$ cat src/rtl/mc_control_pkg.sv
// Shared definitions for the multicycle controller: state encoding, ALU control
// codes, opcode/funct constants and the control-word payload.
package mc_control_pkg;

  localparam int unsigned OP_W    = 6;
  localparam int unsigned FUNCT_W = 6;
  localparam int unsigned ALUC_W  = 4;
  localparam int unsigned SEL_W   = 2;
  localparam int unsigned STATE_W = 4;

  typedef enum logic [STATE_W-1:0] {
    FETCH,
    DECODE,
    MEMADR,
    MEMRD,
    MEMWB,
    MEMWR,
    RTYPEEX,
    RTYPEWB,
    BEQEX,
    ADDIEX,
    ADDIWB,
    JEX
  } state_e;

  // ALU operation codes, shared with the ALU itself
  localparam logic [ALUC_W-1:0] ALU_AND = 4'b0000;
  localparam logic [ALUC_W-1:0] ALU_OR  = 4'b0001;
  localparam logic [ALUC_W-1:0] ALU_ADD = 4'b0010;
  localparam logic [ALUC_W-1:0] ALU_SUB = 4'b0110;
  localparam logic [ALUC_W-1:0] ALU_SLT = 4'b0111;
  localparam logic [ALUC_W-1:0] ALU_NOR = 4'b1100;

  localparam logic [OP_W-1:0] OP_RTYPE = 6'b000000;
  localparam logic [OP_W-1:0] OP_J     = 6'b000010;
  localparam logic [OP_W-1:0] OP_BEQ   = 6'b000100;
  localparam logic [OP_W-1:0] OP_ADDI  = 6'b001000;
  localparam logic [OP_W-1:0] OP_LW    = 6'b100011;
  localparam logic [OP_W-1:0] OP_SW    = 6'b101011;

  localparam logic [FUNCT_W-1:0] FN_ADD = 6'b100000;
  localparam logic [FUNCT_W-1:0] FN_SUB = 6'b100010;
  localparam logic [FUNCT_W-1:0] FN_AND = 6'b100100;
  localparam logic [FUNCT_W-1:0] FN_OR  = 6'b100101;
  localparam logic [FUNCT_W-1:0] FN_NOR = 6'b100111;
  localparam logic [FUNCT_W-1:0] FN_SLT = 6'b101010;

  localparam logic [SEL_W-1:0] SRCB_REGB  = 2'b00;
  localparam logic [SEL_W-1:0] SRCB_FOUR  = 2'b01;
  localparam logic [SEL_W-1:0] SRCB_IMM   = 2'b10;
  localparam logic [SEL_W-1:0] SRCB_IMMSH = 2'b11;

  localparam logic [SEL_W-1:0] PCSRC_ALU    = 2'b00;
  localparam logic [SEL_W-1:0] PCSRC_ALUOUT = 2'b01;
  localparam logic [SEL_W-1:0] PCSRC_JUMP   = 2'b10;

  typedef struct packed {
    logic [ALUC_W-1:0] alucontrol;
    logic              alusrca;
    logic [SEL_W-1:0]  alusrcb;
    logic [SEL_W-1:0]  pcsrc;
    logic              pcen;
    logic              irwrite;
    logic              memwrite;
    logic              regwrite;
    logic              iord;
    logic              regdst;
    logic              memtoreg;
    logic              illegal;
  } ctrl_t;

  // Idle control word: no strobes, all selects zero, ALU adding
  function automatic ctrl_t ctrl_default();
    ctrl_t c;
    c            = '0;
    c.alucontrol = ALU_ADD;
    return c;
  endfunction

endpackage

$ cat src/rtl/mc_control_if.sv
// Controller <-> datapath bundle: instruction fields and zero flag in,
// control strobes and mux selects out.
interface mc_control_if import mc_control_pkg::*; ();

  logic [OP_W-1:0]    opcode;
  logic [FUNCT_W-1:0] funct;
  logic               zero;
  logic [ALUC_W-1:0]  alucontrol;
  logic               alusrca;
  logic [SEL_W-1:0]   alusrcb;
  logic [SEL_W-1:0]   pcsrc;
  logic               pcen;
  logic               irwrite;
  logic               memwrite;
  logic               regwrite;
  logic               iord;
  logic               regdst;
  logic               memtoreg;
  logic               illegal;

  modport master (
    input  opcode, funct, zero,
    output alucontrol, alusrca, alusrcb, pcsrc, pcen, irwrite, memwrite,
           regwrite, iord, regdst, memtoreg, illegal
  );

  modport slave (
    output opcode, funct, zero,
    input  alucontrol, alusrca, alusrcb, pcsrc, pcen, irwrite, memwrite,
           regwrite, iord, regdst, memtoreg, illegal
  );

endinterface

$ cat src/rtl/mc_control_alu_decoder.sv
// R-type funct field to ALU operation, flagging functs the datapath cannot execute.
module alu_decoder import mc_control_pkg::*; (
  input  logic [FUNCT_W-1:0] funct_i,
  output logic [ALUC_W-1:0]  alucontrol_c_o,
  output logic               funct_illegal_c_o
);

  always_comb begin
    alucontrol_c_o    = ALU_ADD;
    funct_illegal_c_o = 1'b0;
    case (funct_i)
      FN_ADD:  alucontrol_c_o = ALU_ADD;
      FN_SUB:  alucontrol_c_o = ALU_SUB;
      FN_AND:  alucontrol_c_o = ALU_AND;
      FN_OR:   alucontrol_c_o = ALU_OR;
      FN_SLT:  alucontrol_c_o = ALU_SLT;
      FN_NOR:  alucontrol_c_o = ALU_NOR;
      default: funct_illegal_c_o = 1'b1;
    endcase
  end

endmodule

$ cat src/rtl/mc_control.sv
// Multicycle MIPS-subset controller: Moore FSM whose control word is decoded
// from the current state; only pcen (branch) also looks at the ALU zero flag.
module mc_control import mc_control_pkg::*; (
  input  logic         clk,
  input  logic         reset,
  mc_control_if.master bus
);

  state_e            state_q;
  state_e            state_d;
  ctrl_t             ctrl_c;
  logic [ALUC_W-1:0] rtype_aluc_c;
  logic              funct_bad_c;

  alu_decoder u_alu_decoder (
    .funct_i          (bus.funct),
    .alucontrol_c_o   (rtype_aluc_c),
    .funct_illegal_c_o(funct_bad_c)
  );

  always_ff @(posedge clk) begin
    if (reset) state_q <= FETCH;
    else       state_q <= state_d;
  end

  always_comb begin
    state_d = state_q;
    ctrl_c  = ctrl_default();
    case (state_q)
      FETCH: begin
        ctrl_c.irwrite = 1'b1;
        ctrl_c.pcen    = 1'b1;
        ctrl_c.alusrcb = SRCB_FOUR;
        state_d        = DECODE;
      end
      DECODE: begin
        // Branch target is precomputed here in case this turns out to be a beq
        ctrl_c.alusrcb = SRCB_IMMSH;
        case (bus.opcode)
          OP_LW, OP_SW: state_d = MEMADR;
          OP_RTYPE:     state_d = RTYPEEX;
          OP_BEQ:       state_d = BEQEX;
          OP_ADDI:      state_d = ADDIEX;
          OP_J:         state_d = JEX;
          default: begin
            ctrl_c.illegal = 1'b1;
            state_d        = FETCH;
          end
        endcase
      end
      MEMADR: begin
        ctrl_c.alusrca = 1'b1;
        ctrl_c.alusrcb = SRCB_IMM;
        state_d        = (bus.opcode == OP_LW) ? MEMRD : MEMWR;
      end
      MEMRD: begin
        ctrl_c.iord = 1'b1;
        state_d     = MEMWB;
      end
      MEMWB: begin
        ctrl_c.regwrite = 1'b1;
        ctrl_c.memtoreg = 1'b1;
        state_d         = FETCH;
      end
      MEMWR: begin
        ctrl_c.iord     = 1'b1;
        ctrl_c.memwrite = 1'b1;
        state_d         = FETCH;
      end
      RTYPEEX: begin
        ctrl_c.alusrca = 1'b1;
        ctrl_c.alusrcb = SRCB_REGB;
        if (funct_bad_c) begin
          ctrl_c.illegal = 1'b1;
          state_d        = FETCH;
        end else begin
          ctrl_c.alucontrol = rtype_aluc_c;
          state_d           = RTYPEWB;
        end
      end
      RTYPEWB: begin
        ctrl_c.regwrite = 1'b1;
        ctrl_c.regdst   = 1'b1;
        state_d         = FETCH;
      end
      BEQEX: begin
        ctrl_c.alusrca    = 1'b1;
        ctrl_c.alusrcb    = SRCB_REGB;
        ctrl_c.alucontrol = ALU_SUB;
        ctrl_c.pcsrc      = PCSRC_ALUOUT;
        ctrl_c.pcen       = bus.zero;
        state_d           = FETCH;
      end
      ADDIEX: begin
        ctrl_c.alusrca = 1'b1;
        ctrl_c.alusrcb = SRCB_IMM;
        state_d        = ADDIWB;
      end
      ADDIWB: begin
        ctrl_c.regwrite = 1'b1;
        state_d         = FETCH;
      end
      JEX: begin
        ctrl_c.pcsrc = PCSRC_JUMP;
        ctrl_c.pcen  = 1'b1;
        state_d      = FETCH;
      end
      default: state_d = FETCH;
    endcase
    // Reset may land mid-instruction; suppress any strobe of the aborted state
    if (reset) ctrl_c = ctrl_default();
  end

  assign bus.alucontrol = ctrl_c.alucontrol;
  assign bus.alusrca    = ctrl_c.alusrca;
  assign bus.alusrcb    = ctrl_c.alusrcb;
  assign bus.pcsrc      = ctrl_c.pcsrc;
  assign bus.pcen       = ctrl_c.pcen;
  assign bus.irwrite    = ctrl_c.irwrite;
  assign bus.memwrite   = ctrl_c.memwrite;
  assign bus.regwrite   = ctrl_c.regwrite;
  assign bus.iord       = ctrl_c.iord;
  assign bus.regdst     = ctrl_c.regdst;
  assign bus.memtoreg   = ctrl_c.memtoreg;
  assign bus.illegal    = ctrl_c.illegal;

endmodule

$ cat src/flat_wrapper.sv
// flat-port wrapper written by rule: the top's interface ports become plain ports
module mc_control_flat import mc_control_pkg::*;
  (clk, reset, bus_opcode, bus_funct, bus_zero, bus_alucontrol, bus_alusrca, bus_alusrcb, bus_pcsrc, bus_pcen, bus_irwrite, bus_memwrite, bus_regwrite, bus_iord, bus_regdst, bus_memtoreg, bus_illegal);
  mc_control_if bus_i ();
  input  logic clk;
  input  logic reset;
  input wire logic [$bits(bus_i.opcode)-1:0] bus_opcode;
  input wire logic [$bits(bus_i.funct)-1:0] bus_funct;
  input wire logic [$bits(bus_i.zero)-1:0] bus_zero;
  output wire logic [$bits(bus_i.alucontrol)-1:0] bus_alucontrol;
  output wire logic [$bits(bus_i.alusrca)-1:0] bus_alusrca;
  output wire logic [$bits(bus_i.alusrcb)-1:0] bus_alusrcb;
  output wire logic [$bits(bus_i.pcsrc)-1:0] bus_pcsrc;
  output wire logic [$bits(bus_i.pcen)-1:0] bus_pcen;
  output wire logic [$bits(bus_i.irwrite)-1:0] bus_irwrite;
  output wire logic [$bits(bus_i.memwrite)-1:0] bus_memwrite;
  output wire logic [$bits(bus_i.regwrite)-1:0] bus_regwrite;
  output wire logic [$bits(bus_i.iord)-1:0] bus_iord;
  output wire logic [$bits(bus_i.regdst)-1:0] bus_regdst;
  output wire logic [$bits(bus_i.memtoreg)-1:0] bus_memtoreg;
  output wire logic [$bits(bus_i.illegal)-1:0] bus_illegal;
  assign bus_i.opcode = bus_opcode;
  assign bus_i.funct = bus_funct;
  assign bus_i.zero = bus_zero;
  assign bus_alucontrol = bus_i.alucontrol;
  assign bus_alusrca = bus_i.alusrca;
  assign bus_alusrcb = bus_i.alusrcb;
  assign bus_pcsrc = bus_i.pcsrc;
  assign bus_pcen = bus_i.pcen;
  assign bus_irwrite = bus_i.irwrite;
  assign bus_memwrite = bus_i.memwrite;
  assign bus_regwrite = bus_i.regwrite;
  assign bus_iord = bus_i.iord;
  assign bus_regdst = bus_i.regdst;
  assign bus_memtoreg = bus_i.memtoreg;
  assign bus_illegal = bus_i.illegal;
  mc_control u_core (.clk(clk), .reset(reset), .bus(bus_i));
endmodule
$ cat config.mk
export PLATFORM = ihp-sg13g2
export DESIGN_NAME = mc_control_flat
export DESIGN_NICKNAME = d
export VERILOG_FILES = /design/src/rtl/mc_control_pkg.sv /design/src/rtl/mc_control_if.sv /design/src/rtl/mc_control_alu_decoder.sv /design/src/rtl/mc_control.sv /design/src/flat_wrapper.sv
export SDC_FILE = /design/constraint.sdc
export NUM_CORES = 1
export LEC_CHECK = 0
export ABC_AREA = 1
export BUFFER_PORTS_ARGS = -buffer_cell sg13g2_buf_2
export CAP_MARGIN = 20
export CORE_AREA = 20 20 83 86
export CTS_BUF_LIST = sg13g2_buf_4 sg13g2_buf_8
export DETAILED_ROUTE_END_ITERATION = 8
export DIE_AREA = 0 0 103 106
export PLACE_DENSITY_LB_ADDON = 0.15
export SETUP_SLACK_MARGIN = 0.02
export SYNTH_ARGS = -nofsm -noshare
export SYNTH_HDL_FRONTEND = slang
export SYNTH_SLANG_ARGS = --single-unit
$ cat constraint.sdc
create_clock -name clk -period 1.35 [get_ports clk]
set_input_delay 0.27 -clock clk [delete_from_list [all_inputs] [get_ports clk]]
set_output_delay 0.27 -clock clk [all_outputs]
set_load 0.005 [all_outputs]
$ cat ihp-sg13g2_excerpts/config.mk
# Excerpt of ihp-sg13g2/config.mk
# The design's config.mk overrides what is set with ?=.
export DONT_USE_CELLS += \
sg13g2_lgcp_1 \
sg13g2_sighold \
sg13g2_slgcp_1 \
sg13g2_dfrbp_2
export IO_PLACER_V ?= Metal2
export IO_PLACER_H ?= Metal3
export CORE_MARGIN ?= 17.5
export PLACE_DENSITY ?= 0.65
export MIN_ROUTING_LAYER    ?= Metal2
export MAX_ROUTING_LAYER    ?= Metal5
$ cat ihp-sg13g2_excerpts/tech.lef
# Excerpt of ihp-sg13g2/lef/sg13g2_tech.lef
LAYER Metal1
  TYPE ROUTING ;
  DIRECTION HORIZONTAL ;
  PITCH 0.42 ;
  WIDTH 0.16 ;
END Metal1
LAYER Metal2
  TYPE ROUTING ;
  DIRECTION VERTICAL ;
  PITCH 0.48 ;
  WIDTH 0.20 ;
END Metal2
LAYER Metal3
  TYPE ROUTING ;
  DIRECTION HORIZONTAL ;
  PITCH 0.42 ;
  WIDTH 0.20 ;
END Metal3
LAYER Metal4
  TYPE ROUTING ;
  DIRECTION VERTICAL ;
  PITCH 0.48 ;
  WIDTH 0.20 ;
END Metal4
LAYER Metal5
  TYPE ROUTING ;
  DIRECTION HORIZONTAL ;
  PITCH 0.42 ;
  WIDTH 0.20 ;
END Metal5
# Excerpt of ihp-sg13g2/lef/sg13g2_stdcell.lef
SITE CoreSite
  CLASS CORE ;
  SIZE 0.48 BY 3.78 ;
END CoreSite
$ cat ihp-sg13g2_excerpts/setRC.tcl
# Excerpt of ihp-sg13g2/setRC.tcl
# Resistance in kohm and capacitance in pF, per um of wire. Final timing uses extracted values instead.
set_layer_rc -layer Metal2 -resistance 2.53519E-03 -capacitance 1.69121E-04
set_layer_rc -layer Metal3 -resistance 1.54329E-03 -capacitance 1.82832E-04
set_layer_rc -layer Metal4 -resistance 6.31424E-04 -capacitance 1.66454E-04
set_layer_rc -layer Metal5 -resistance 6.84051E-04 -capacitance 8.57431E-05
set_wire_rc -signal -resistance 2.07259E-03 -capacitance 1.73072E-04
set_wire_rc -clock -resistance 2.48603E-03 -capacitance 1.44812E-04
$ cat ihp-sg13g2_excerpts/cells.lib
/* Excerpt of the cell library that the flow read, with its values unchanged. It holds, for a
   selection of cell families, the type with the most total area after synthesis of the first run.
   It also covers part of the worst setup path after layout of the first run. Some of that path's
   arcs have their delay table, in full. The other tables are samples, cut to their first index
   points. Other cells, attributes and tables are omitted. */
/* ihp-sg13g2/lib/sg13g2_stdcell_typ_1p20V_25C.lib */
library (sg13g2_stdcell_typ_1p20V_25C) {
  delay_model : table_lookup;
  capacitive_load_unit (1,pf);
  leakage_power_unit : "1pW";
  time_unit : "1ns";
  voltage_unit : "1V";
  nom_temperature : 25;
  nom_voltage : 1.2;
  operating_conditions (sg13g2_stdcell_typ_1p20V_25C) {
    process : 1;
    temperature : 25;
    voltage : 1.2;
  }
  lu_table_template (TIMING_DELAY_7x7ds1) {
    variable_1 : input_net_transition;
    variable_2 : total_output_net_capacitance;
  }
  power_lut_template (passive_POWER_7x1ds1) {
    variable_1 : input_transition_time;
  }
  cell (sg13g2_dfrbpq_1) {
    area : 48.9888;
    cell_leakage_power : 510.516;
    pin (Q) {
      direction : "output";
      function : "IQ";
      max_capacitance : 0.3;
    }
    pin (CLK) {
      direction : "input";
      capacitance : 0.00276968;
      internal_power () {
        rise_power (passive_POWER_7x1ds1) {
          index_1 ("0.0186, 0.0966, 0.174");
          values ( \
            "0.0110468, 0.0106605, 0.0106869" \
          );
        }
      }
    }
    pin (D) {
      direction : "input";
      capacitance : 0.00141962;
    }
    pin (RESET_B) {
      direction : "input";
      capacitance : 0.00508666;
    }
    ff (IQ,IQN) {
      clear : "RESET_B'";
      clocked_on : "CLK";
      next_state : "D";
    }
  }
  cell (sg13g2_dfrbpq_2) {
    area : 50.8032;
    pin (Q) {
      direction : "output";
      function : "IQ";
      max_capacitance : 0.6;
      timing () {
        related_pin : "CLK";
        timing_sense : non_unate;
        timing_type : rising_edge;
        cell_fall (TIMING_DELAY_7x7ds1) {
          index_1 ("0.0186, 0.0966, 0.174, 0.3294, 0.6408, 1.263, 2.5074");
          index_2 ("0.001, 0.0468, 0.078, 0.1296, 0.216, 0.36, 0.6");
          values ( \
            "0.166796, 0.229169, 0.264228, 0.321604, 0.417295, 0.576601, 0.841756", \
            "0.204373, 0.266674, 0.301771, 0.359087, 0.454836, 0.614001, 0.879566", \
            "0.229688, 0.291984, 0.327085, 0.384473, 0.480137, 0.639458, 0.904642", \
            "0.266348, 0.328652, 0.363775, 0.42114, 0.516847, 0.676008, 0.941281", \
            "0.317347, 0.379652, 0.414753, 0.472102, 0.567793, 0.727, 0.992259", \
            "0.386113, 0.448498, 0.483598, 0.540978, 0.636648, 0.795895, 1.06114", \
            "0.47277, 0.535037, 0.570129, 0.627507, 0.723248, 0.882508, 1.14765" \
          );
        }
      }
    }
    pin (CLK) {
      direction : "input";
      capacitance : 0.00277906;
    }
    pin (D) {
      direction : "input";
      capacitance : 0.00142328;
    }
    pin (RESET_B) {
      direction : "input";
      capacitance : 0.00513072;
    }
    ff (IQ,IQN) {
      clear : "RESET_B'";
      clocked_on : "CLK";
      next_state : "D";
    }
  }
  cell (sg13g2_inv_4) {
    area : 10.8864;
    pin (Y) {
      direction : "output";
      function : "!(A)";
      max_capacitance : 1.2;
      timing () {
        related_pin : "A";
        timing_sense : negative_unate;
        timing_type : combinational;
        cell_rise (TIMING_DELAY_7x7ds1) {
          index_1 ("0.0186, 0.0966, 0.174, 0.3294, 0.6408, 1.263, 2.5074");
          index_2 ("0.001, 0.0936, 0.156, 0.2592, 0.432, 0.72, 1.2");
          values ( \
            "0.01671, 0.0844096, 0.127816, 0.19952, 0.319393, 0.519524, 0.852236", \
            "0.031066, 0.126824, 0.17191, 0.243966, 0.363921, 0.563875, 0.897199", \
            "0.0379709, 0.16034, 0.210845, 0.285806, 0.406411, 0.6062, 0.939507", \
            "0.0459545, 0.212193, 0.275806, 0.363018, 0.491678, 0.694287, 1.02737", \
            "0.0547583, 0.287164, 0.373185, 0.487323, 0.642389, 0.864387, 1.20605", \
            "0.0626853, 0.384039, 0.507319, 0.662527, 0.868879, 1.14411, 1.53181", \
            "0.0663318, 0.503964, 0.678712, 0.903827, 1.19042, 1.56368, 2.05668" \
          );
        }
      }
    }
    pin (A) {
      direction : "input";
      capacitance : 0.0112211;
    }
  }
  cell (sg13g2_nand2_1) {
    area : 7.2576;
    cell_leakage_power : 81.2456;
    pin (Y) {
      direction : "output";
      function : "!(A*B)";
      max_capacitance : 0.3;
    }
    pin (A) {
      direction : "input";
      capacitance : 0.00288593;
    }
    pin (B) {
      direction : "input";
      capacitance : 0.00297812;
    }
  }
  cell (sg13g2_nor2_1) {
    area : 7.2576;
    cell_leakage_power : 82.9235;
    pin (Y) {
      direction : "output";
      function : "!(A+B)";
      max_capacitance : 0.3;
    }
    pin (A) {
      direction : "input";
      capacitance : 0.00304068;
    }
    pin (B) {
      direction : "input";
      capacitance : 0.00291906;
    }
  }
}
; Word level (Yosys, flattened, before mapping)
; Index checks and enable logic that the tools add are counted.
[word_totals]
register_bits = 4
input_bits = 15
output_inout_bits = 17
word_cells = 54
[op_classes]
eq_ne = 22
muxes = 21
reduce_logical = 10
[ops]
columns = operator, n
row1 = $eq A6 B6 Y1 const B, 8
row2 = $pmux W4 S5, 2
row3 = $pmux W4 S6, 1
row4 = $mux W17, 1
row5 = $eq A4 B3 Y1 const B, 4
row6 = $eq A4 B4 Y1 const B, 4
row7 = $reduce_or A6 Y1, 2
row8 = $mux W1, 9
row9 = $eq A4 B2 Y1 const B, 2
row10 = $pmux W4 S2, 1
row11 = $reduce_or A2 Y1, 4
row12 = $eq A6 B2 Y1 const B, 1
row13 = $eq A6 B3 Y1 const B, 1
row14 = $eq A6 B4 Y1 const B, 1
row15 = $logic_not A6 Y1, 1
row16 = $mux W3, 2
row17 = $pmux W2 S3, 1
row18 = $eq A4 B1 Y1 const B, 1
row19 = $logic_not A4 Y1, 1
row20 = $mux W4, 1
row21 = $pmux W1 S2, 2
row22 = $pmux W2 S2, 1
row23 = $reduce_or A4 Y1, 1
row24 = $reduce_or A3 Y1, 1

; Longest topological paths before layout
; Gate-level depths: netlist of the first run.
[logic_depth]
depth_word = 5
ltp_mapped = 9
ltp_nobuf = 9

; Cells and area by module
; A second synthesis of the first run with hierarchy kept.
[unflattened]
hier_cells = 122
hier_area_um2 = 1164.8
[by_module_without_submodules]
columns = mod, n_inst, cells_per_inst, area_each_um2, seq_area_each_um2
row1 = mc_control, 1, 97, 958.0, 196.0
row2 = alu_decoder, 1, 25, 206.8, 0.0

; Worst setup path before layout of the first run
; OpenSTA, ideal clock, no wires.
[synth_timing]
kind = input -> output
start = input bus_funct[4]
end = output bus_alucontrol[0]
arrival_time_ns = 0.686
t_required_ns = 1.080
setup_slack_ns = 0.394
path_stages = 6
n_path_buf = 0
cell_sequence = inv_2 nand2_1 inv_1 nand3_1 nand2b_2 o21ai_1
[synth_via]
elab_chain_len = 5
elab_cells_between_ends = 11
classes_between = eq/ne (6) / mux (4) / reduce/logical (1)
[synth_lines]
columns = item, line_no
row1 = start: declaration, flat_wrapper.sv:8  ; input wire logic [$bits(bus_i.funct)-1:0] bus_funct;
row2 = $eq A6 B6 Y1, mc_control_alu_decoder.sv:11  ; case (funct_i)
row3 = $pmux W4 S5 or $reduce_or A6 Y1 (tied branches), n/a
row4 = $mux W4 (*), mc_control.sv:73  ; if (funct_bad_c) begin
row5 = $pmux W4 S2 (*), mc_control.sv:29  ; case (state_q)
row6 = $mux W17 (*), mc_control.sv:111  ; if (reset) ctrl_c = ctrl_default();
row7 = end: declaration, flat_wrapper.sv:10  ; output wire logic [$bits(bus_i.alucontrol)-1:0] bus_alucontrol;
; Every way passes the cells marked *; elsewhere a longest branch is shown, timed or not.

; Worst setup path after layout of the first run
[layout_timing]
start = register u_core.state_q[0]
end = output bus_alucontrol[0]
[layout_via]
elab_chain_len = 3
elab_cells_between_ends = 4
classes_between = eq/ne (2) / mux (2)
[layout_lines]
columns = item, line_no
row1 = start: declaration, mc_control.sv:9  ; state_e state_q;
row2 = start signal: assignment, mc_control.sv:23  ; else state_q <= state_d;
row3 = $eq A4 B4 Y1 or $eq A4 B3 Y1 (tied branches), mc_control.sv:29
row4 = $pmux W4 S2 (*), mc_control.sv:29
row5 = $mux W17 (*), mc_control.sv:111
; Marked as above.

; The excerpt's cells in the synthesized netlist of the first run
[synth_cell_usage]
columns = lib_cell, n, area_um2
row1 = dfrbpq_1, 4, 196.0
row2 = nand2_1, 22, 159.7
row3 = nor2_1, 16, 116.1
row4 = inv_4, 1, 10.9
row5 = types not in the excerpt (20), 73, 667.7
row6 = total, 116, 1150.3

; Slew, load and delay along the final worst setup path of the first run
; Extracted parasitics: loads include the wires, and delays are computed at the effective capacitance, not at the whole load.
[layout_path_start]
kind = register -> output
launch_clock_arrival_ns = 0.1525
[layout_path_arcs]
columns = lib_cell, arc, edge_in_out, input_wire_delay_ns, input_slew_ns, fanout, load_cap_pF, cell_delay_ns, out_arrival_ns
row1 = dfrbpq_2, CLK to Q, rise to fall, 0.0000, 0.0262, 4, 0.0272, 0.2059, 0.3584
row2 = inv_4, A to Y, fall to rise, 0.0004, 0.0541, 2, 0.0126, 0.0333, 0.3920
row3 = nand2_2, A to Y, rise to fall, 0.0000, 0.0260, 3, 0.0155, 0.0622, 0.4543
row4 = inv_2, A to Y, fall to rise, 0.0001, 0.0602, 2, 0.0121, 0.0457, 0.5001
row5 = nand2_2, A to Y, rise to fall, 0.0001, 0.0378, 3, 0.0188, 0.0739, 0.5742
row6 = nor2_2, A to Y, fall to rise, 0.0002, 0.0689, 5, 0.0227, 0.1236, 0.6979
row7 = nand4_1, B to Y, rise to fall, 0.0002, 0.1112, 1, 0.0046, 0.1302, 0.8282
row8 = o21ai_1, B1 to Y, fall to rise, 0.0000, 0.0944, 1, 0.0040, 0.0622, 0.8905
row9 = buf_2, A to X, rise to rise, 0.0000, 0.0787, 1, 0.0072, 0.0945, 0.9850
[layout_capture]
arrival_time_ns = 0.9851
t_required_ns = 1.0800
setup_slack_ns = 0.0949

==> summary.md, run 1 <==
| Metric | Value |
|---|---|
| Worst IR Drop VDD | 0.00207 V |
| Wirelength per Cell | 18.8 microns |
| Share of cells above drive strength 1 | 0.386 |
| Final setup vio count | 0 |
| Sequential area share after synthesis | 0.170 |
| Clock latency on the worst-skew pair | 0.15 ns |
| Final Max Tran Viols | 0 |
| # hold bufs at CTS | 0 |
| CTS Buffer Depth | 2 |
| Fin crit period | 1.26 ns |
| RSZ-0062 raised after global routing | false |
| Final setup TNS | 0 ns |
| Antenna Cells | 0 |
| Detail Placement HPWL | 2540 microns |
| Number of global-route vias before repair | 824 |
| Initial DRT Pass Iterations | 2 |
| Post-CTS Resized | 0 |
| Crit. End Element | output port |
| Fmax | 797 MHz |
| Syn-to-layout area delta | 29.3% |
| Largest register FFs | 4 |
| Port Buffers | 31 |
| Post-CTS Setup Bufs | 0 |
| Worst-case reg-to-reg path depth | 7 |
| Chip Width | 103 microns |
| Final Util | 0.394 |
| Leakage | 145 nW |
| TritonCTS clock tree | built |
| Clock sink count | 4 |
| Critical Path AT | 0.99 ns |
| FF+latch count, synth | 4 |
| Pin count of the biggest net entering global routing | 7 |
| Yosys warning count | 1 |
| Total power | 0.353 mW |
| Die height | 106 microns |
| # DRC | 0 |
| Mapped Area | 0.00115 sq mm |
| Post-DRT Antenna Nets | 0 |
| Num rows | 16 |
| Via count | 762 |
| Worst Hold Class | primary input to flip-flop |
| Worst Path Required | 1.08 ns |
| Critical path launch point type | flip-flop |
| Initial detailed-routing violation count | 22 |
| Final instance area | 0.00149 sq mm |
| Max-fanout violation count | 0 |
| PwrDens | 237 mW/mm^2 |
| Mean Syn Cell Area | 9.92 sq um |
| Hold Crit Depth | 4 |
| Maxcap violations | 0 |
| WS Path Type | flip-flop to output port |
| Nets | 170 |
| Via density per instance | 4.98 |
| Area after DPL | 0.00144 sq mm |
| Routed wire length | 2870 microns |
| GR Overflow Total | 0 |
| Root Driver | buf_4 |
| Most flops, register | u_core.state_q |
| Final Hold Fails | 0 |
| # H-tree levels | 1 |
| Slew headroom | 0.941 |
| First-pass GRT wire length | 4620 microns |
| Gr usage total | 0.0381 |
| Hold slack | 0.403 ns |
| CTS buffer count | 3 |
| Biggest regs | u_core.state_q (4) |
| Worst Skew | 0.000109 ns |
| Worst-path clk slew | 0.03 ns |
| GPL Wtd Cong | 0.513 |
| Die area | 0.0109 sq mm |
| Tap cells | 0 |
| Worst-margin pin slew | 0.149 ns |
| Mapped Cells | 116 |
| I/O pin count | 32 |
| Final cycle utilization of the critical path | 0.930 |
| Status | finished clean |
| Initial antenna violation count | 0 |
| Synth unique cells | 24 |
| Peak fanout along the critical path | 5 |
| Core area | 0.00377 sq mm |
| Initial Utilization | 0.305 |
power by group:
part	internal (mW)	switching, mW	total, mW
clock network	0.0805	0.0308	0.111
logic	0.0326	0.0395	0.0721
registers	0.166	0.00352	0.170
total	0.279	0.0738	0.353
layout by cell type (no fill, tap or decap), types with 2 or more instances in the layout:
master	n
tiehi	4
inv_2	3
nor2b_1	3
o21ai_1	3
nand2_2	6
nand4_1	2
nor3_1	2
nand3_1	11
nand3b_1	2
dfrbpq_2	4
nand2_1	22
nor2b_2	2
a21oi_1	4
buf_4	3
buf_2	31
nor2_2	6
nor2_1	16
inv_1	19
nand2b_1	3
final cells by class:
type / instances / area (sq um)
Multi-Input combinational cell: 87 / 787
Timing Repair Buffer: 32 / 288
Tie cell: 4 / 29.0
Fill cell: 275 / 2290
Sequential cell: 4 / 203
Clock buffer: 3 / 43.5
Inverter: 23 / 136
worst max-delay path, cell delays in order (launching register included):
cell and delay, ns:
dfrbpq_2 0.21, inv_4 0.03, nand2_2 0.06, inv_2 0.05
nand2_2 0.07, nor2_2 0.12, nand4_1 0.13, o21ai_1 0.06
buf_2 0.09
layer usage:
metal	wire length (microns)	part of all wire	track usage
Metal3	1360	0.47	0.0619
Metal4	0	0	0
Metal2	1510	0.53	0.0952
Metal5	0	0	0
worst paths after layout:
kind                       end  slack [ns]         startpoint
max reg2reg  u_core.state_q[2]        0.49  u_core.state_q[3]
min          u_core.state_q[3]        0.40              reset
min reg2reg  u_core.state_q[3]        0.40  u_core.state_q[3]
max          bus_alucontrol[0]        0.09  u_core.state_q[0]
Yosys cell counts:
master | n | share of area
nand2_1 | 22 | 0.14
inv_1 | 19 | 0.090
nor2_1 | 16 | 0.10
nand3_1 | 11 | 0.087
nand2_2 | 6 | 0.057
nor2_2 | 6 | 0.057
a21oi_1 | 4 | 0.032
dfrbpq_1 | 4 | 0.17
inv_2 | 3 | 0.019
nand2b_1 | 3 | 0.024
nor2b_1 | 3 | 0.024
o21ai_1 | 3 | 0.024
nand3b_1 | 2 | 0.022
nand4_1 | 2 | 0.019
nor2b_2 | 2 | 0.022
nor3_1 | 2 | 0.016
a21oi_2 | 1 | 0.013
a221oi_1 | 1 | 0.013
and3_1 | 1 | 0.011
buf_8 | 1 | 0.021
inv_4 | 1 | 0.0095
nand2b_2 | 1 | 0.013
nor3_2 | 1 | 0.014
tiehi | 1 | 0.0063
through the flow:
| stage | setup WS [ns] | std cells |
|---|---|---|
| final | 0.0949 | 153 |
| after global routing | 0.0210 | 153 |
| after CTS | 0.0516 | 153 |
| after detailed placement | 0.183 | 150 |
| after global placement | 0.192 | 150 |
| after floorplan | 0.394 | 119 |
cell families (layout without fill, tap and decap cells):
kind of cell / after synthesis / count (layout) / share of synthesized area
flops: 4 / 4 / 0.170
buf+inv: 24 / 58 / 0.139
other cells: 1 / 4 / 0.00631
simple gates: 78 / 78 / 0.604
compound gates: 9 / 9 / 0.0804
(Power assumes the default switching activity.)
==> inputs of run 2 (changes only) <==
--- a/config.mk
+++ b/config.mk
@@ -5,7 +5,6 @@
 export SDC_FILE = /design/constraint.sdc
 export NUM_CORES = 1
 export LEC_CHECK = 0
-export ABC_AREA = 1
 export BUFFER_PORTS_ARGS = -buffer_cell sg13g2_buf_2
 export CAP_MARGIN = 20
 export CORE_AREA = 20 20 83 86
==> summary.md, run 2 <==
| Metric | Value |
|---|---|
| Status | finished clean |
| FF+latch count, synth | 4 |
| Root Driver | buf_4 |
| Num rows | 16 |
| Worst Hold Class | flip-flop to flip-flop |
| Post-synth top area cell | dfrbpq_1 |
| Worst-case reg-to-reg path depth | 5 |
| Dpl cells | 138 |
| Nets | 161 |
| Via count | 828 |
| Port Buffers | 31 |
| PwrDens | 234 mW/mm^2 |
| Worst Skew | 0.000678 ns |
| Wirelength per Cell | 21.8 microns |
| R2R Path End | u_core.state_q[1] |
| CP Cell Sequence | nand2b_1 > or4_1 > nor3_2 > and3_1 > buf_2 |
| Via density per instance | 5.75 |
| Final Max Tran Viols | 0 |
| Mapped Area | 0.00120 sq mm |
| Hold slack | 0.325 ns |
| R2r setup slk | 0.33 ns |
| CP Capture Point | bus_alucontrol[3] |
| Yosys warning count | 1 |
| Initial detailed-routing violation count | 46 |
| Initial DRT Pass Iterations | 4 |
| Clock sink count | 4 |
| Worst-margin pin slew | 0.207 ns |
| Leakage | 140 nW |
| Final Hold Fails | 0 |
| CTS buffer count | 3 |
| RSZ-0062 raised after global routing | true |
| Fmax | 779 MHz |
| Final instance area | 0.00157 sq mm |
| Die height | 106 microns |
| Final cycle utilization of the critical path | 0.951 |
| Multi-input gate area | 913 sq um |
| GPL Wtd Cong | 0.531 |
| WL Metal4 | 10 microns |
| First-pass GRT wire length | 5100 microns |
| Critical path launch point type | flip-flop |
| Slowest CP cell | or4_1 |
| Reg2reg start | u_core.state_q[1] |
| Initial antenna violation count | 0 |
| Worst setup path startpoint | u_core.state_q[3] |
| Synth unique cells | 32 |
| Most flops, register | u_core.state_q |
| Biggest regs | u_core.state_q (4) |
| Chip Width | 103 microns |
| Final setup TNS | 0 ns |
| Synth top area cells | dfrbpq_1 (16%), a21oi_1 (6.8%), a21o_1 (6.3%) |
| Syn-to-layout area delta | 30.8% |
| Area after DPL | 0.00149 sq mm |
| Metal2 Wirelength | 1740 microns |
| Antenna Cells | 0 |
| Most frequent cells in the layout | buf_2 (33), a21oi_1 (9), nand2b_1 (8), buf_1 (8), nor2_1 (7) |
| Worst-path clk slew | 0.03 ns |
| CTS Buffer Depth | 2 |
| Metal3 wire len | 1390 microns |
| Maxcap violations | 0 |
| Post-DRT Antenna Nets | 0 |
| Slew headroom | 0.917 |
| Clock latency on the worst-skew pair | 0.15 ns |
| Number of global-route vias before repair | 845 |
| Most common cell after layout, fill and taps aside | buf_2 |
| Max-fanout violation count | 0 |
| Largest register FFs | 4 |
| Non-Filler Instances | 144 |
| Family with the most delay on the worst path | simple AND/OR/NAND/NOR gates |
| Fin crit period | 1.28 ns |
| Initial Utilization | 0.318 |
| Crit path depth | 5 |
| # hold bufs at CTS | 0 |
| CP Buf/Inv Count | 1 |
| Top cells by count, synth | a21oi_1 (9), nand2b_1 (8), nor2_1 (8), a21o_1 (6), o21ai_1 (6) |
| Gr usage total | 0.0411 |
| Register area | 201 sq um |
| I/O pin count | 32 |
| Share of cells above drive strength 1 | 0.299 |
| Worst IR Drop VDD | 0.00178 V |
| Mean Syn Cell Area | 11.8 sq um |
| # H-tree levels | 1 |
| Detail Placement HPWL | 2650 microns |
| GR Overflow Total | 0 |
| Pin count of the biggest net entering global routing | 9 |
| Worst Path Required | 1.08 ns |
| TritonCTS clock tree | built |
| Filler Cell Count | 268 |
| Die area | 0.0109 sq mm |
| Core area | 0.00377 sq mm |
| Critical Path AT | 1.01 ns |
| # DRC | 0 |
| Mapped Cells | 102 |
| Most common cell in the netlist | a21oi_1 |
| Prevailing post-synth register cell | dfrbpq_1 |
| Tap cells | 0 |
| WS Path Type | flip-flop to output port |
| Routed wire length | 3140 microns |
| Sequential area share after synthesis | 0.163 |
| CP peak stage delay | 0.25 ns |
| Peak fanout along the critical path | 7 |
| Crit. End Element | output port |
| Final setup vio count | 0 |
| Post-synth top area share | 0.163 |
run 2: cell count changes after synthesis, sizes merged, moves of 6 or more:
cell	previous run	this run
a21o	0	6
inv	23	5
nand2	28	3
nand3	11	4
nor2	22	8
run 2: logic make-up (layout without fill, tap and decap cells):
kind of cell    count (synthesis)  count (layout)  share of synthesized area
buf+inv                        10              49                     0.0740
other cells                     1               4                    0.00604
flops                           4               4                      0.163
xor+xnor                        3               3                     0.0363
mux                             1               1                     0.0151
compound gates                 25              25                      0.219
simple gates                   58              58                      0.486
run 2: worst reg2reg max path, delay by kind of cell (launching register included):
family	cells	stage delay [ns]
flops	1	0.22
compound gates	2	0.27
simple gates	2	0.28
buf+inv	1	0.14
run 2: metal layers:
layer / track usage / share of wire
Metal2: 0.111 / 0.55
Metal3: 0.0609 / 0.44
Metal4: 0 / 0.0032
Metal5: 0 / 0
run 2: per-stage QoR:
stage               utilization  power [mW]  worst slack (ns)
CTS                       0.408       0.369            0.0526
global placement          0.396       0.257             0.140
floorplan                     -       0.218             0.288
detailed placement        0.396       0.258             0.112
finish                    0.416       0.368            0.0659
global route              0.416       0.388            0.0175
run 2: layout make-up:
| cell class | instances | share of cell area |
|---|---|---|
| multi-input cells | 87 | 0.581 |
| repair buffers | 41 | 0.227 |
| flip-flops and latches | 4 | 0.128 |
| clock buffers | 3 | 0.0277 |
| tie cells | 4 | 0.0185 |
| inverters | 5 | 0.0173 |
run 2: worst min-delay path by stage:
stage / end / start / cells past startpoint / slack (ns)
2_1_floorplan: u_core.state_q[3] / u_core.state_q[0] / 2 / 0.31
3_3_place_gp: u_core.state_q[3] / u_core.state_q[0] / 2 / 0.35
3_5_place_dp: u_core.state_q[3] / u_core.state_q[0] / 2 / 0.36
4_1_cts: u_core.state_q[3] / u_core.state_q[0] / 2 / 0.37
5_1_grt: u_core.state_q[3] / u_core.state_q[3] / 2 / 0.33
6_report: u_core.state_q[3] / u_core.state_q[3] / 2 / 0.32
run 2: power by group:
| part | total [mW] | internal, mW | switching (mW) |
|---|---|---|---|
| combinational | 0.0925 | 0.0438 | 0.0487 |
| sequential | 0.167 | 0.165 | 0.00206 |
| clock | 0.108 | 0.0805 | 0.0279 |
| total | 0.368 | 0.289 | 0.0786 |
run 2: timing repair:
item / in CTS / in global routing
resized for setup: 1 / 5
setup buffers: 0 / 3
pin swaps: 0 / 3
setup endpoints to repair: 3 / 8
==> inputs of run 3 (changes only) <==
--- a/config.mk
+++ b/config.mk
@@ -7,12 +7,14 @@
 export LEC_CHECK = 0
 export BUFFER_PORTS_ARGS = -buffer_cell sg13g2_buf_2
 export CAP_MARGIN = 20
-export CORE_AREA = 20 20 83 86
+export CORE_AREA = 18 18 81 84
 export CTS_BUF_LIST = sg13g2_buf_4 sg13g2_buf_8
 export DETAILED_ROUTE_END_ITERATION = 8
-export DIE_AREA = 0 0 103 106
+export DIE_AREA = 0 0 99 102
+export GPL_TIMING_DRIVEN = 0
 export PLACE_DENSITY_LB_ADDON = 0.15
 export SETUP_SLACK_MARGIN = 0.02
+export SKIP_CTS_REPAIR_TIMING = 1
 export SYNTH_ARGS = -nofsm -noshare
 export SYNTH_HDL_FRONTEND = slang
 export SYNTH_SLANG_ARGS = --single-unit
==> summary.md, run 3 (same netlist as run 2, synthesis figures left out) <==
| Metric | Value |
|---|---|
| Status | finished clean |
| GR Overflow Total | 0 |
| # DRC | 0 |
| Max-fanout violation count | 0 |
| Share of cells above drive strength 1 | 0.320 |
| Worst-margin pin slew | 0.220 ns |
| Final cycle utilization of the critical path | 0.994 |
| Port Buffers | 31 |
| Detail Placement HPWL | 2570 microns |
| Syn-to-layout area delta | 42.1% |
| Die area | 0.0101 sq mm |
| Worst-path clk slew | 0.03 ns |
| Number of global-route vias before repair | 892 |
| GPL Wtd Cong | 0.496 |
| Initial DRT Pass Iterations | 4 |
| Most common cell after layout, fill and taps aside | buf_2 |
| Num rows | 17 |
| Antenna Cells | 0 |
| Setup Slack @ Placement | 0.0283 ns |
| Worst Path Required | 1.08 ns |
| I/O pin count | 32 |
| Die height | 102 microns |
| First-pass GRT wire length | 5080 microns |
| Largest register FFs | 4 |
| Pin count of the biggest net entering global routing | 9 |
| Slew headroom | 0.912 |
| Critical Path AT | 1.07 ns |
| Worst IR Drop VDD | 0.00418 V |
| CTS buffer count | 3 |
| Post-DRT Antenna Nets | 0 |
| Register area | 198 sq um |
| Fin crit period | 1.34 ns |
| Peak fanout along the critical path | 5 |
| Clock latency on the worst-skew pair | 0.15 ns |
| Sw power | 0.0824 mW |
| Power Internal | 0.294 mW |
| Dpl cells | 141 |
| TritonCTS clock tree | built |
| Seq pwr share | 0.441 |
| Fmax | 745 MHz |
| Final Max Tran Viols | 0 |
| Most frequent cells in the layout | buf_2 (36), buf_1 (11), a21oi_1 (9) |
| Via count | 863 |
| Gr usage total | 0.0439 |
| Clock sink count | 4 |
| Wirelength per Cell | 20.7 microns |
| Nets | 170 |
| Clk network pwr share | 0.295 |
| Root Driver | buf_4 |
| Biggest regs | u_core.state_q (4) |
| # H-tree levels | 1 |
| Tap cells | 0 |
| CTS Buffer Depth | 2 |
| Crit. End Element | output port |
| Worst Hold Class | flip-flop to flip-flop |
| Initial antenna violation count | 0 |
| PwrDens | 221 mW/mm^2 |
| Most flops, register | u_core.state_q |
| Via density per instance | 5.64 |
| Leakage | 150 nW |
| Gate power share | 0.265 |
| Final setup margin | 0.00767 ns |
| Filler Cell Count | 271 |
| Critical path launch point type | flip-flop |
| Routed wire length | 3170 microns |
| Initial Utilization | 0.300 |
| Core area | 0.00401 sq mm |
| Sw Share | 0.219 |
| RSZ-0062 raised after global routing | true |
| Chip Width | 99 microns |
| Non-Filler Instances | 153 |
| Hold slack | 0.384 ns |
| Initial detailed-routing violation count | 56 |
| Multi-input gate area | 929 sq um |
| Maxcap violations | 0 |
| WS Path Type | flip-flop to output port |
| Final Hold Fails | 0 |
| Worst Skew | 0.000391 ns |
| Final setup vio count | 0 |
==> run 3: final timing paths <==
check	start	end	slack, ns	depth (start not counted)
max	u_core.state_q[2]	bus_alucontrol[1]	0.008	7
min	u_core.state_q[3]	u_core.state_q[3]	0.38	3
max reg2reg	u_core.state_q[0]	u_core.state_q[1]	0.37	6
min reg2reg	u_core.state_q[3]	u_core.state_q[3]	0.38	3
==> run 3: routing by layer <==
metal / up-vias / GRT usage / routed length, microns
Metal1: 466 / - / -
Metal2: 388 / 0.115 / 1750
Metal3: 9 / 0.0654 / 1390
Metal4: 0 / 0 / 28
Metal5: - / 0 / 0
==> run 3: metrics by stage <==
step | power, mW | util | cell area [sq um] | TNS [ns]
final | 0.377 | 0.426 | 1710 | 0
after global routing | 0.398 | 0.426 | 1710 | -0.199
after CTS | 0.372 | 0.395 | 1580 | -0.321
after detailed placement | 0.260 | 0.384 | 1540 | 0
after global placement | 0.258 | 0.375 | 1500 | 0
after floorplan | 0.218 | - | 1220 | 0
==> run 3: cell type report <==
type | instances | area share
Inverter | 5 | 0.0159
Clock buffer | 3 | 0.0255
Sequential cell | 4 | 0.116
Timing Repair Buffer | 46 | 0.259
Buffer | 4 | 0.0223
Multi-Input combinational cell | 87 | 0.544
Tie cell | 4 | 0.0170
==> run 3: power by group through the flow <==
stage / logic, mW / clock network, mW / registers, mW
2_1_floorplan: 0.0511 / 0 / 0.167
3_3_place_gp: 0.0909 / 0 / 0.167
5_1_grt: 0.112 / 0.120 / 0.166
4_1_cts: 0.0935 / 0.113 / 0.166
3_5_place_dp: 0.0931 / 0 / 0.167
6_report: 0.0996 / 0.111 / 0.166
==> run 3: worst max-delay path, cell delays in order, from the launching register on <==
cell and delay, ns:
dfrbpq_2 0.20, buf_16 0.08, nand2b_1 0.07, or4_1 0.24
nor3_2 0.11, buf_1 0.09, nand2b_1 0.05, buf_2 0.08
